File: src/rtl/softmax_arb_pkg.sv
`default_nettype none
// ============================================================================
//  Module      : softmax_arb_pkg
//  Description : Shared types, channel indices and width helper for the
//                two-channel softmax frame arbiter.
//  Revision    : 1.0 - initial release
// ============================================================================
package softmax_arb_pkg;

  // Arbiter frame states
  typedef enum logic [1:0] {
    ST_IDLE  = 2'd0,
    ST_FEED  = 2'd1,
    ST_DRAIN = 2'd2
  } arb_state_e;

  // Channel indices as carried on the grant signal
  localparam logic CH0 = 1'b0;
  localparam logic CH1 = 1'b1;

  // Ceiling log2, used to size the frame counters
  function automatic int clog2(input int value);
    int r;
    r = 0;
    while ((1 << r) < value) begin
      r = r + 1;
    end
    return r;
  endfunction

endpackage : softmax_arb_pkg
`default_nettype wire

File: src/rtl/softmax_arbiter_rr_pick2.sv
`default_nettype none
// ============================================================================
//  Module      : rr_pick2
//  Description : Combinational two-way round-robin selector. When both
//                requests are active the channel other than last_i wins.
//  Revision    : 1.0 - initial release
// ============================================================================
module rr_pick2
  import softmax_arb_pkg::*;
(
  input  logic [1:0] req_i,
  input  logic       last_i,
  output logic       gnt_o,
  output logic       valid_o
);

  // Pick the requester, alternating on contention
  always_comb begin
    valid_o = |req_i;
    gnt_o   = CH0;
    if (&req_i) begin
      gnt_o = ~last_i;
    end else if (req_i[1]) begin
      gnt_o = CH1;
    end
  end

endmodule : rr_pick2
`default_nettype wire

File: src/rtl/softmax_arbiter.sv
`default_nettype none
// ============================================================================
//  Module      : softmax_arbiter
//  Description : Frame-granular round-robin arbiter sharing one softmax
//                datapath between two channels. A channel owns the softmax
//                from the first input read until its last result is written.
//  Revision    : 1.0 - initial release
// ============================================================================
module softmax_arbiter
  import softmax_arb_pkg::*;
#(
  parameter int DWIDTH_IN  = 16,
  parameter int DWIDTH_OUT = 16,
  parameter int VEC_LEN    = 100,
  parameter int CNT_W      = clog2(VEC_LEN + 1)
) (
  input  logic                  clock,
  input  logic                  reset,
  // channel input FIFOs (first-word-fall-through)
  output logic                  in0_rd_en,
  input  logic [DWIDTH_IN-1:0]  in0_dout,
  input  logic                  in0_empty,
  output logic                  in1_rd_en,
  input  logic [DWIDTH_IN-1:0]  in1_dout,
  input  logic                  in1_empty,
  // softmax read side
  input  logic                  sm_rd_en,
  output logic [DWIDTH_IN-1:0]  sm_dout,
  output logic                  sm_empty,
  // softmax write side
  input  logic                  sm_wr_en,
  input  logic [DWIDTH_OUT-1:0] sm_din,
  output logic                  sm_full,
  // channel output FIFOs
  output logic                  out0_wr_en,
  output logic [DWIDTH_OUT-1:0] out0_din,
  input  logic                  out0_full,
  output logic                  out1_wr_en,
  output logic [DWIDTH_OUT-1:0] out1_din,
  input  logic                  out1_full,
  // status
  output logic                  grant,
  output logic                  busy,
  output logic                  frame_done,
  output logic                  err
);

  localparam logic [CNT_W-1:0] CNT_ONE  = CNT_W'(1);
  localparam logic [CNT_W-1:0] CNT_LAST = CNT_W'(VEC_LEN - 1);
  localparam logic [CNT_W-1:0] CNT_FULL = CNT_W'(VEC_LEN);

  arb_state_e       state_q;
  logic             grant_q;
  logic             last_grant_q;
  logic [CNT_W-1:0] in_cnt_q;
  logic [CNT_W-1:0] out_cnt_q;
  logic             frame_done_q;
  logic             err_q;

  logic             w_pick_gnt;
  logic             w_pick_valid;
  logic             w_sel_in_empty;
  logic [DWIDTH_IN-1:0] w_sel_in_dout;
  logic             w_sel_out_full;
  logic             w_out_room;
  logic             w_rd_acc;
  logic             w_wr_acc;

  rr_pick2 u_pick (
    .req_i   ({~in1_empty, ~in0_empty}),
    .last_i  (last_grant_q),
    .gnt_o   (w_pick_gnt),
    .valid_o (w_pick_valid)
  );

  // Steer the granted channel's FIFOs onto the softmax ports
  always_comb begin
    w_sel_in_empty = (grant_q == CH1) ? in1_empty : in0_empty;
    w_sel_in_dout  = (grant_q == CH1) ? in1_dout  : in0_dout;
    w_sel_out_full = (grant_q == CH1) ? out1_full : out0_full;
    // once a frame's results are complete further writes are refused
    w_out_room     = (out_cnt_q != CNT_FULL);

    in0_rd_en  = 1'b0;
    in1_rd_en  = 1'b0;
    sm_dout    = '0;
    sm_empty   = 1'b1;
    sm_full    = 1'b1;
    out0_wr_en = 1'b0;
    out1_wr_en = 1'b0;
    out0_din   = '0;
    out1_din   = '0;

    if (state_q == ST_FEED) begin
      sm_empty = w_sel_in_empty;
      sm_dout  = w_sel_in_dout;
      if (grant_q == CH1) begin
        in1_rd_en = sm_rd_en & ~in1_empty;
      end else begin
        in0_rd_en = sm_rd_en & ~in0_empty;
      end
    end

    // results may arrive while the frame is still being fed
    if (state_q != ST_IDLE) begin
      sm_full = w_sel_out_full | ~w_out_room;
      if (grant_q == CH1) begin
        out1_din   = sm_din;
        out1_wr_en = sm_wr_en & ~out1_full & w_out_room;
      end else begin
        out0_din   = sm_din;
        out0_wr_en = sm_wr_en & ~out0_full & w_out_room;
      end
    end

    w_rd_acc = in0_rd_en | in1_rd_en;
    w_wr_acc = out0_wr_en | out1_wr_en;
  end

  // Frame FSM: grant on idle, count reads and writes, release after last write
  always_ff @(posedge clock) begin
    if (reset) begin
      state_q      <= ST_IDLE;
      grant_q      <= CH0;
      last_grant_q <= CH1;
      in_cnt_q     <= '0;
      out_cnt_q    <= '0;
      frame_done_q <= 1'b0;
      err_q        <= 1'b0;
    end else begin
      frame_done_q <= 1'b0;

      // a write with no owning frame, or beyond the frame length, is dropped
      if (sm_wr_en && ((state_q == ST_IDLE) || (out_cnt_q == CNT_FULL))) begin
        err_q <= 1'b1;
      end

      case (state_q)
        ST_IDLE: begin
          if (w_pick_valid) begin
            grant_q <= w_pick_gnt;
            state_q <= ST_FEED;
          end
        end

        ST_FEED, ST_DRAIN: begin
          if (w_rd_acc) begin
            in_cnt_q <= in_cnt_q + CNT_ONE;
            if (in_cnt_q == CNT_LAST) begin
              state_q <= ST_DRAIN;
            end
          end
          if (w_wr_acc) begin
            out_cnt_q <= out_cnt_q + CNT_ONE;
            if (out_cnt_q == CNT_LAST) begin
              frame_done_q <= 1'b1;
              last_grant_q <= grant_q;
              in_cnt_q     <= '0;
              out_cnt_q    <= '0;
              state_q      <= ST_IDLE;
            end
          end
        end

        default: begin
          state_q <= ST_IDLE;
        end
      endcase
    end
  end

  assign grant      = grant_q;
  assign busy       = (state_q != ST_IDLE);
  assign frame_done = frame_done_q;
  assign err        = err_q;

endmodule : softmax_arbiter
`default_nettype wire

File: config.mk
export PLATFORM = ihp-sg13g2
export DESIGN_NAME = softmax_arbiter
export DESIGN_NICKNAME = d
export VERILOG_FILES = /design/src/rtl/softmax_arb_pkg.sv /design/src/rtl/softmax_arbiter_rr_pick2.sv /design/src/rtl/softmax_arbiter.sv
export SDC_FILE = /design/constraint.sdc
export NUM_CORES = 1
export LEC_CHECK = 0
export BUFFER_PORTS_ARGS = -buffer_cell sg13g2_buf_2
export CAP_MARGIN = 15
export CORE_MARGIN = 25
export CORE_UTILIZATION = 40
export CTS_CLUSTER_SIZE = 8
export DETAILED_ROUTE_END_ITERATION = 7
export GPL_TIMING_DRIVEN = 0
export PLACE_DENSITY = 0.74
export SYNTH_ARGS = -nofsm -noshare
export SYNTH_HDL_FRONTEND = slang
export SYNTH_SLANG_ARGS = --single-unit
File: constraint.sdc
create_clock -name clock -period 1.4 [get_ports clock]
set_input_delay 0.35 -clock clock [delete_from_list [all_inputs] [get_ports clock]]
set_output_delay 0.35 -clock clock [all_outputs]
set_load 0.1 [all_outputs]
Yosys cells after proc, flatten, opt, wreduce, memory -nomap -nowiden
Cells that the tools add are included.
{"block": "classes", "bitwise_logic": 17, "muxes": 31, "reduce_logical": 11, "n_addsub": 2, "eq_ne": 7}
{"operator": "$mux 16", "n": 6}
{"operator": "$mux 7", "n": 4}
{"operator": "$eq 7x7->1 const B", "n": 3}
{"operator": "$mux 1", "n": 15}
{"operator": "$add 7x1->7 const B", "n": 2}
{"operator": "$mux 2", "n": 5}
{"operator": "$not 1->1", "n": 8}
{"operator": "$ne 7x7->1 const B", "n": 1}
{"operator": "$and 1x1->1", "n": 6}
{"operator": "$reduce_and 2->1", "n": 3}
{"operator": "$pmux 2 s2", "n": 1}
{"operator": "$reduce_or 2->1", "n": 2}
{"operator": "$or 1x1->1", "n": 3}
{"operator": "$reduce_and 3->1", "n": 1}
{"operator": "$reduce_or 3->1", "n": 1}
{"operator": "$eq 2x1->1 const B", "n": 1}
{"operator": "$eq 2x2->1 const B", "n": 1}
{"operator": "$logic_not 2->1", "n": 1}
{"operator": "$ne 2x1->1 const B", "n": 1}
{"operator": "$reduce_bool 2->1", "n": 1}
{"operator": "$logic_and 1x1->1", "n": 1}
{"operator": "$logic_or 1x1->1", "n": 1}
{"block": "totals", "register_bits": 20, "elab_cells": 75, "in_bits": 56, "output_inout_bits": 58}

Longest topological paths before layout
Gate-level depths: netlist of the first run.
{"block": "logic_depth", "ltp_word": 9, "mapped_depth": 7, "ltp_nobuf": 5}

By module
A second synthesis of the first run with hierarchy kept.
{"block": "unflattened", "hier_cells": 230, "hier_area_um2": 2903.0}
{"mod": "softmax_arbiter", "seq_area_each_um2": 979.8, "cells_per_inst": 227, "instances": 1, "area_per_inst_um2": 2879.5}
{"mod": "rr_pick2", "seq_area_each_um2": 0.0, "cells_per_inst": 3, "instances": 1, "area_per_inst_um2": 23.6}

Least setup slack after synthesis of the first run
Ideal clock, no wire load.
{"block": "synth_timing", "path_kind": "reg-to-output", "from": "reg grant_q, in the netlist grant", "to": "out out1_wr_en", "t_required_ps": 1050, "t_arrival_ps": 2101, "path_buffers": 2, "path_stages_with_launch": 5, "setup_slack_ps": -1051, "cell_sequence": "dfrbpq_1 > buf_8 > buf_1 > nand2b_1 > nor4_1"}
{"block": "synth_via", "elab_chain_len": 2}
{"element": "start: declaration", "line_no": "softmax_arbiter.sv:53", "rtl": "logic grant_q;"}
{"element": "start signal: assignment", "line_no": "softmax_arbiter.sv:141", "rtl": "grant_q <= w_pick_gnt;"}
{"element": "$mux 1", "line_no": "softmax_arbiter.sv:107", "rtl": "if (grant_q == CH1) begin"}
{"element": "$mux 1", "line_no": "softmax_arbiter.sv:105", "rtl": "if (state_q != ST_IDLE) begin"}
{"element": "end: declaration", "line_no": "softmax_arbiter.sv:38", "rtl": "output logic out1_wr_en,"}
No other way between the ends.

Final worst setup path of the first run
{"block": "layout_timing", "from": "reg out_cnt_q[4]", "to": "out out1_wr_en"}
{"block": "layout_via", "elab_chain_len": 4}
{"element": "start: declaration", "line_no": "softmax_arbiter.sv:56", "rtl": "logic [CNT_W-1:0] out_cnt_q;"}
{"element": "start signal: assignment", "line_no": "softmax_arbiter.sv:154", "rtl": "out_cnt_q <= out_cnt_q + CNT_ONE;"}
{"element": "$ne 7x7->1", "line_no": "softmax_arbiter.sv:82", "rtl": "w_out_room = (out_cnt_q != CNT_FULL);"}
{"element": "$and 1x1->1", "line_no": "softmax_arbiter.sv:109", "rtl": "out1_wr_en = sm_wr_en & ~out1_full & w_out_room;"}
{"element": "$mux 1", "line_no": "softmax_arbiter.sv:107"}
{"element": "$mux 1", "line_no": "softmax_arbiter.sv:105"}
No other way between the ends.

==> results of run 1 <==
[Yosys cell counts]
master | count | area, um2
or2_1 | 4 | 36.3
or3_1 | 1 | 12.7
nand3_1 | 6 | 54.4
and2_1 | 34 | 308
xor2_1 | 8 | 116
nand3b_1 | 3 | 38.1
buf_2 | 1 | 9.07
nor2b_1 | 2 | 18.1
tiehi | 1 | 7.26
a221oi_1 | 1 | 14.5
a21oi_1 | 21 | 191
xnor2_1 | 4 | 58.1
nand2b_1 | 8 | 72.6
nand2_1 | 39 | 283
nor3_2 | 2 | 32.7
nor4_2 | 1 | 21.8
nor3_1 | 5 | 45.4
a21o_1 | 2 | 25.4
buf_8 | 1 | 23.6
mux2_2 | 1 | 20.0
nand4_1 | 4 | 43.5
inv_1 | 7 | 38.1
buf_1 | 8 | 58.1
nor2_2 | 2 | 21.8
mux2_1 | 3 | 54.4
o21ai_1 | 3 | 27.2
nor2_1 | 18 | 131
nor4_1 | 4 | 43.5
dfrbpq_1 | 20 | 980
[layout make-up]
class                      instances  share of cell area (%)
buffer                            10                    3.50
clock buffer                       8                    1.75
inverter                           7                   0.809
multi-input combinational        176                    34.2
sequential                        20                    18.4
tie                               20                    2.70
timing repair buffer             141                    38.6
[sequential cells by signal, indices dropped and copies added, names as in the netlist]
name          count
grant             1
last_grant_q      1
in_cnt_q          7
state_q           2
frame_done        1
err               1
out_cnt_q         7
[timing repair]
action                     4_1_cts  5_1_grt
pin swaps                        7       11
resized for setup               97       38
setup endpoints to repair       63       53
setup buffers                    8       10
[metal layers]
layer   vias to the layer above  GRT usage [%]  part of all wire [%]  routed length, um
Metal2                     1072           21.6                    53               6600
Metal3                      112           12.2                    42               5230
Metal5                        -              0                     0                  0
Metal4                        0         0.0780                   5.7                712
Metal1                     1034              -                     -                  -
[cell usage in the layout, fill, tap and decap left out, types with 13 or more instances in the layout]
cell type	synthesis	layout
tiehi	1	20
buf_4	0	13
nor2_1	18	16
nand2_1	39	38
buf_1	8	19
buf_2	1	75
and2_2	0	26
buf_8	1	46
a21oi_2	0	13
dfrbpq_1	20	15
[path summary, 6_finish.rpt]
check | endpoint | slack [ns] | depth (start not counted)
setup / recovery | out1_wr_en | 0.008 | 6
hold / removal | err | 0.31 | 2
setup reg to reg | in_cnt_q[1] | 0.07 | 8
hold reg to reg | err | 0.31 | 2
[worst min-delay path, stage by stage (launching register included)]
cell      delay [ns]
dfrbpq_1        0.19
inv_1           0.04
a21oi_1         0.05
[per-stage QoR]
step,hold slack [ns],util (%),TNS (ns)
after CTS,0.304,76.1,0
after floorplan,0.287,-,-1.89
after global routing,0.342,82.2,-0.721
after detailed placement,0.291,64.7,-7.07
final,0.309,82.2,0
after global placement,0.279,63.6,-1.98
[power breakdown]
group	internal [W]	switching, W
clock	0.000155	0.000134
sequential	0.000781	0.00000610
combinational	0.000298	0.000496
total	0.00123	0.000636
[kinds of logic after synthesis]
| group | share of synthesized area, % |
|---|---|
| mux | 2.67 |
| compound gates | 9.25 |
| buf+inv | 4.63 |
| flops | 35.2 |
| simple gates | 41.8 |
| other cells | 0.261 |
| xor+xnor | 6.25 |
==> metrics.cfg, run 1 <==
[run_status]
status = completed

[cells_and_area]
stdcell_count = 382
nets = 437
final_area_um2 = 5390
fillerInstances = 230
multi_input_area_um2 = 1840
drive_above_1_share_pct = 52.4
n_antenna_cell = 0
synthToLayoutAreaGrowth_pct = 93.4
seq_area_um2 = 989

[drt]
wl_per_cell_um = 32.8
drt_iter0_markers = 213
via_per_inst = 5.81
vias = 2218
ant_nets = 0
drc = 0
routed_wl_um = 12500
firstDrtPassIters = 4

[placed_design]
post-dp-hpwl_um = 7980
gp_congestion = 0.642
place.port_buffers = 113
pre_cts_ws_ns = -0.394
placed_area_um2 = 4240
dp_cells = 356

[power_and_ir_drop]
p_leak_nw = 145
ir_drop_v = 0.00294
power_density_nw_per_um2 = 347
power_w = 0.00187

[setup_path]
crit_type = reg2out
crit_family = simple AND/OR/NAND/NOR gates
r2r_start = grant
cp.arrival_ns = 1.04
cp_max_fo = 4
path_cells = nand2b_1, or2_1, nor3_2, buf_2, nor4_2, buf_8
critPathLaunch = out_cnt_q[4]
required_ns = 1.05
critPathMaxStageDelay_ns = 0.20
crit_buf_inv = 2
start_kind = flop
slowest_stage = dfrbpq_2
cp-end-kind = primary output

[floorplanning]
coreArea_um2 = 6550
start_util_pct = 42.5
fp.dieH_um = 133
die-area_um2 = 17800
die_x_um = 133
rows = 21
ioPinCount = 114
nWellTaps = 0

[timing]
skew_ns = 0.00509
relSlewSlack_pct = 86.9
rsz0062_at_grt = yes
slew_violations = 0
tightest_slew_ns = 0.328
max_freq_mhz = 718
layout_worst_path_cycle_share_pct = 99.4
setup_viol = 0
drv_fanout = 0
layout_min_cycle_time_ns = 1.39
setup_slack_ns = 0.00808
hold_viol_final = 0

[cts]
cts_made_buffers = 5
tritoncts = built
ctsHoldBuffers = 0
clock_latency_ns = 0.19
cts_max_level = 2
clk_pin_slew_ns = 0.05
cts-root-buf = buf_4
ctsLongestPathBuffers = 2
cts.sinks = 20

[synthesis]
synth_seq_area_share_pct = 35.2
synth_cell_type_count = 29
syn_area_um2 = 2790
synthCells = 214
yosysWarnings = 1
ys_ff_latch = 20
syn_avg_cell_area_um2 = 13.0

[grt]
grt_max_degree = 9
grt_antenna_before_repair = 0
grt_pass1_vias = 1991
grt_usage_pct = 8.18
grt_pass1_wl_um = 15700
globalRouteOverflowTotal = 0

[flow_run]
max-cap-violations = 0

[min_path]
hp-class = reg2reg
min_from = err

Note: power is estimated with default switching activity, not from simulation.
==> inputs of run 2 (changes only) <==
==> constraint.sdc (replaced) <==
create_clock -name clock -period 1.4 [get_ports clock]
set_input_delay 0.14 -clock clock [delete_from_list [all_inputs] [get_ports clock]]
set_output_delay 0.14 -clock clock [all_outputs]
set_load 0.1 [all_outputs]
==> metrics.cfg, run 2 (same netlist as run 1, synthesis figures left out) <==
[placed_design]
gp_congestion = 0.643  ; was 0.642
dp_cells = 356  ; unchanged
post-dp-hpwl_um = 7930  ; was 7980 um
place.port_buffers = 113  ; unchanged

[cells_and_area]
layout_commonest_cell = buf_2  ; unchanged
drive_above_1_share_pct = 46.3  ; was 52.4%
utilization_pct = 70.6  ; was 82.2%
synthToLayoutAreaGrowth_pct = 66.1  ; was 93.4%
nets = 424  ; was 437
stdcell_count = 369  ; was 382
n_antenna_cell = 0  ; unchanged
final_cell_mix = buf_2 (94), nand2_1 (39), and2_1 (24), tiehi (20)  ; was buf_2 (75), buf_8 (46), nand2_1 (38), and2_2 (26), tiehi (20)
largest_registers = in_cnt_q x7, out_cnt_q x7, state_q x2  ; unchanged
fillerInstances = 349  ; was 230

[grt]
grt_pass1_vias = 1806  ; was 1991
grt_antenna_before_repair = 0  ; unchanged
grt_usage_pct = 6.93  ; was 8.18%
grt_pass1_wl_um = 13500  ; was 15700 um
grt_max_degree = 9  ; unchanged
globalRouteOverflowTotal = 0  ; unchanged

[drt]
via_per_inst = 5.04  ; was 5.81
ant_nets = 0  ; unchanged
drt_iter0_markers = 91  ; was 213
routed_wl_um = 9700  ; was 12500 um
wl_per_cell_um = 26.3  ; was 32.8 um
vias = 1858  ; was 2218
firstDrtPassIters = 4  ; unchanged
drc = 0  ; unchanged

[timing]
setup_viol = 0  ; unchanged
slew_violations = 0  ; unchanged
holdWs_ns = 0.142  ; was 0.309 ns
skew_ns = 0.00505  ; was 0.00509 ns
max_freq_mhz = 758  ; was 718 MHz
layout_worst_path_cycle_share_pct = 94.2  ; was 99.4%
hold_viol_final = 0  ; unchanged
layout_min_cycle_time_ns = 1.32  ; was 1.39 ns
relSlewSlack_pct = 87.4  ; was 86.9%
tightest_slew_ns = 0.316  ; was 0.328 ns
drv_fanout = 0  ; unchanged

[min_path]
hold_depth = 3  ; was 2
holdPathEnd = err  ; unchanged
hp-class = in2reg  ; was reg2reg
min_from = sm_wr_en  ; was err

[flow_run]
max-cap-violations = 0  ; unchanged

[cts]
clk_pin_slew_ns = 0.04  ; was 0.05 ns
cts.sinks = 20  ; unchanged
cts_max_level = 2  ; unchanged
clock_latency_ns = 0.19  ; about the same
ctsHoldBuffers = 0  ; unchanged
cts-root-buf = buf_4  ; unchanged
cts_made_buffers = 5  ; unchanged
ctsLongestPathBuffers = 2  ; unchanged
tritoncts = built  ; unchanged

[setup_path]
rrSetupSlack_ns = 0.12  ; was 0.07 ns
cp-end-kind = primary output  ; unchanged
cp_max_fo = 8  ; was 4
crit_type = reg2out  ; unchanged
reg2reg_to = out_cnt_q[6]  ; was in_cnt_q[1]
r2r_start = grant  ; unchanged
cp.arrival_ns = 1.18  ; was 1.04 ns
start_kind = flop  ; unchanged
required_ns = 1.26  ; was 1.05 ns
worstRegToRegCells = 6  ; was 8

[floorplanning]
die-area_um2 = 17800  ; unchanged
start_util_pct = 42.5  ; unchanged
coreArea_um2 = 6550  ; unchanged
rows = 21  ; unchanged
ioPinCount = 114  ; unchanged
die_x_um = 133  ; unchanged
fp.dieH_um = 133  ; unchanged
nWellTaps = 0  ; unchanged

[power_and_ir_drop]
p_leak_nw = 154  ; was 145 nW
power_density_nw_per_um2 = 369  ; was 347 nW/um2
power_w = 0.00171  ; was 0.00187 W
ir_drop_v = 0.0108  ; was 0.00294 V

[run_status]
status = completed  ; unchanged

==> run 2: worst max path at each step <==
| stage | end | startpoint | depth (start not counted) | slack (ns) |
|---|---|---|---|---|
| finish | out1_din[8] | state_q[0] | 7 | 0.08 |
| global route | out1_din[8] | grant | 8 | -0.01 |
| CTS | sm_full | out_cnt_q[4] | 5 | 0.02 |
| global placement | out0_din[2] | state_q[0] | 5 | 0.04 |
| floorplan | out1_wr_en | grant | 4 | -0.09 |
| detailed placement | in_cnt_q[4] | state_q[0] | 8 | -0.15 |
==> run 2: timing repair <==
action / CTS / global route
hold endpoints to repair: 0 / 0
setup endpoints to repair: 44 / 36
setup buffers: 3 / 3
cloned: 0 / 0
pin swaps: 2 / 3
gates resized for setup: 26 / 31
==> run 2: layout make-up <==
cell class                 instances  area [um2]  share of cell area, %
inverter                           7        38.1                  0.824
timing repair buffer             129        1440                   31.2
clock buffer                       8        94.3                   2.04
buffer                             9        83.5                   1.80
multi-input combinational        176        1840                   39.7
tie                               20         145                   3.14
sequential                        20         985                   21.3
==> run 2: worst max-delay path, stage by stage (launching register included) <==
cell      delay (ns)
dfrbpq_2        0.23
nor2_2          0.06
buf_2           0.14
nor2_2          0.08
buf_1           0.11
buf_4           0.13
and2_2          0.13
buf_8           0.11
==> run 2: report_power, final <==
part | internal [W] | switching [W]
Clock | 0.000155 | 0.000126
Sequential | 0.000781 | 0.00000788
Combinational | 0.000186 | 0.000452
==> run 2: layer usage <==
metal	global-route usage (%)	vias to the layer above	routed length [um]
Metal1	-	1009	-
Metal2	16.4	820	4820
Metal3	11.8	27	4660
Metal4	0	2	200
Metal5	0	-	7
==> run 2: per-stage QoR <==
| step | cell area [um2] | setup TNS [ns] | setup WS [ns] |
|---|---|---|---|
| floorplan | 3070 | -0.0941 | -0.0941 |
| global placement | 4090 | 0 | 0.0397 |
| detailed placement | 4160 | -2.12 | -0.151 |
| CTS | 4390 | 0 | 0.0181 |
| global route | 4630 | -0.0347 | -0.0139 |
| finish | 4630 | 0 | 0.0812 |
==> inputs of run 3 (changes only) <==
--- a/config.mk
+++ b/config.mk
@@ -13,6 +13,7 @@
 export DETAILED_ROUTE_END_ITERATION = 7
 export GPL_TIMING_DRIVEN = 0
 export PLACE_DENSITY = 0.74
+export REMOVE_ABC_BUFFERS = 1
 export SYNTH_ARGS = -nofsm -noshare
 export SYNTH_HDL_FRONTEND = slang
 export SYNTH_SLANG_ARGS = --single-unit
==> constraint.sdc (replaced) <==
create_clock -name clock -period 1.4 [get_ports clock]
set_input_delay 0.14 -clock clock [delete_from_list [all_inputs] [get_ports clock]]
set_output_delay 0.14 -clock clock [all_outputs]
set_load 0.01 [all_outputs]
==> metrics.cfg, run 3 (same netlist as run 1, synthesis figures left out) <==
[floorplanning]
coreArea_um2 = 6550  ; unchanged
die_x_um = 133  ; unchanged
ioPinCount = 114  ; unchanged
fp.dieH_um = 133  ; unchanged
nWellTaps = 0  ; unchanged
die-area_um2 = 17800  ; unchanged
rows = 21  ; unchanged
start_util_pct = 42.5  ; unchanged

[setup_path]
cp.arrival_ns = 1.15  ; was 1.18 ns
start_kind = flop  ; unchanged
critPathMaxStageDelay_ns = 0.22  ; was 0.23 ns
crit_family = buffers and inverters  ; unchanged
path_common_cell = buf_2  ; was nor2_2
cp-end-kind = primary output  ; unchanged
crit_type = reg2out  ; unchanged
crit_buf_inv = 6  ; was 4
cp_max_fo = 8  ; unchanged
path_cells = buf_8, inv_1, buf_4, nor2_2, buf_2, buf_2, and2_1, buf_2  ; was nor2_2, buf_2, nor2_2, buf_1, buf_4, and2_2, buf_8
slowest_stage = dfrbpq_2  ; unchanged
required_ns = 1.26  ; about the same

[timing]
skew_ns = 0.00473  ; was 0.00505 ns
rsz0062_at_grt = no
layout_min_cycle_time_ns = 1.29  ; was 1.32 ns
hold_viol_final = 0  ; unchanged
relSlewSlack_pct = 90.9  ; was 87.4%
layout_worst_path_cycle_share_pct = 92.1  ; was 94.2%
slew_violations = 0  ; unchanged
holdWs_ns = 0.155  ; was 0.142 ns
tightest_slew_ns = 0.229  ; was 0.316 ns
setup_viol = 0  ; unchanged
max_freq_mhz = 775  ; was 758 MHz
setup_slack_ns = 0.110  ; was 0.0812 ns
drv_fanout = 0  ; unchanged

[cts]
clock_latency_ns = 0.19  ; about the same
cts.sinks = 20  ; unchanged
clk_pin_slew_ns = 0.04  ; about the same
cts-root-buf = buf_4  ; unchanged
cts_max_level = 2  ; unchanged
cts_made_buffers = 5  ; unchanged
ctsHoldBuffers = 0  ; unchanged
tritoncts = built  ; unchanged
ctsLongestPathBuffers = 2  ; unchanged

[flow_run]
max-cap-violations = 0  ; unchanged

[drt]
ant_nets = 0  ; unchanged
vias = 1800  ; was 1858
routed_wl_um = 8960  ; was 9700 um
drc = 0  ; unchanged
drt_iter0_markers = 128  ; was 91
via_per_inst = 4.96  ; was 5.04
firstDrtPassIters = 4  ; unchanged
wl_per_cell_um = 24.7  ; was 26.3 um

[placed_design]
dp_cells = 352  ; was 356
gp_congestion = 0.641  ; was 0.643
place.port_buffers = 113  ; unchanged
pre_cts_ws_ns = -0.205  ; was -0.151 ns
placed_area_um2 = 3970  ; was 4160 um2
post-dp-hpwl_um = 7670  ; was 7930 um

[cells_and_area]
drive_above_1_share_pct = 38.3  ; was 46.3%
stdcell_count = 363  ; was 369
layout_commonest_cell = buf_2  ; unchanged
final_area_um2 = 4150  ; was 4630 um2
largest_registers = in_cnt_q x7, out_cnt_q x7, state_q x2  ; unchanged
synthToLayoutAreaGrowth_pct = 49.1  ; was 66.1%
nets = 421  ; was 424
final_cell_mix = buf_2 (121), nand2_1 (39), and2_1 (34), a21oi_1 (21), tiehi (20)  ; was buf_2 (94), nand2_1 (39), and2_1 (24), tiehi (20)
n_antenna_cell = 0  ; unchanged

[min_path]
hp-class = in2reg  ; unchanged

[grt]
grt_pass1_wl_um = 12700  ; was 13500 um
grt_usage_pct = 6.63  ; was 6.93%
grt_antenna_before_repair = 0  ; unchanged
grt_max_degree = 9  ; unchanged
globalRouteOverflowTotal = 0  ; unchanged
grt_pass1_vias = 1726  ; was 1806

[power_and_ir_drop]
ir_drop_v = 0.00356  ; was 0.0108 V
power_density_nw_per_um2 = 322  ; was 369 nW/um2
power_w = 0.00134  ; was 0.00171 W
p_leak_nw = 165  ; was 154 nW

[run_status]
status = completed  ; unchanged

-- run 3: cell count changes in the layout (fill, tap and decap cells not counted), moves of 6 or more --
cell     change
a21oi_1     +16
and2_2      -10
buf_4       -12
and2_1      +10
buf_2       +27
a21oi_2     -16
buf_1        -6
buf_8       -15
-- run 3: metal layers --
metal   GRT usage (%)  routed length [um]  vias up
Metal5              0                   0        -
Metal4              0                  57        0
Metal3           11.8                4570       18
Metal2           15.0                4330      790
Metal1              -                   -      992
-- run 3: area by class of cell --
cell class	count	area (um2)
multi-input combinational	176	1690
tie	20	145
sequential	20	983
clock buffer	5	72.6
inverter	7	38.1
timing repair buffer	135	1220
fill	402	2400
-- run 3: final timing paths --
check / depth (start not counted) / start / slack [ns] / to
max: 8 / grant / 0.11 / out1_din[15]
min reg2reg: 2 / err / 0.30 / err
min: 3 / sm_wr_en / 0.16 / err
max reg2reg: 7 / grant / 0.15 / in_cnt_q[0]
-- run 3: worst min-delay path: cells and delay by family --
kind,cells,cell delay (ns)
AOI/OAI and AO/OA,2,0.11
buffers and inverters,1,0.07
-- run 3: through the flow --
stage	utilization (%)	setup TNS, ns
after floorplan	-	0
after global placement	58.9	-9.83
after detailed placement	60.6	-3.15
after CTS	62.3	0
after global routing	63.4	0
final	63.4	0
-- run 3: timing repair --
item | 4_1_cts | 5_1_grt
setup endpoints to repair | 37 | 36
resized for setup | 9 | 7
pin swaps | 0 | 4
endpoints found under the hold margin | 0 | 0
setup buffers | 1 | 6
-- run 3: power by group --
| part | switching (W) | internal (W) |
|---|---|---|
| combinational | 0.000150 | 0.000139 |
| sequential | 0.00000836 | 0.000781 |
| clock | 0.000129 | 0.000131 |
| total | 0.000287 | 0.00105 |
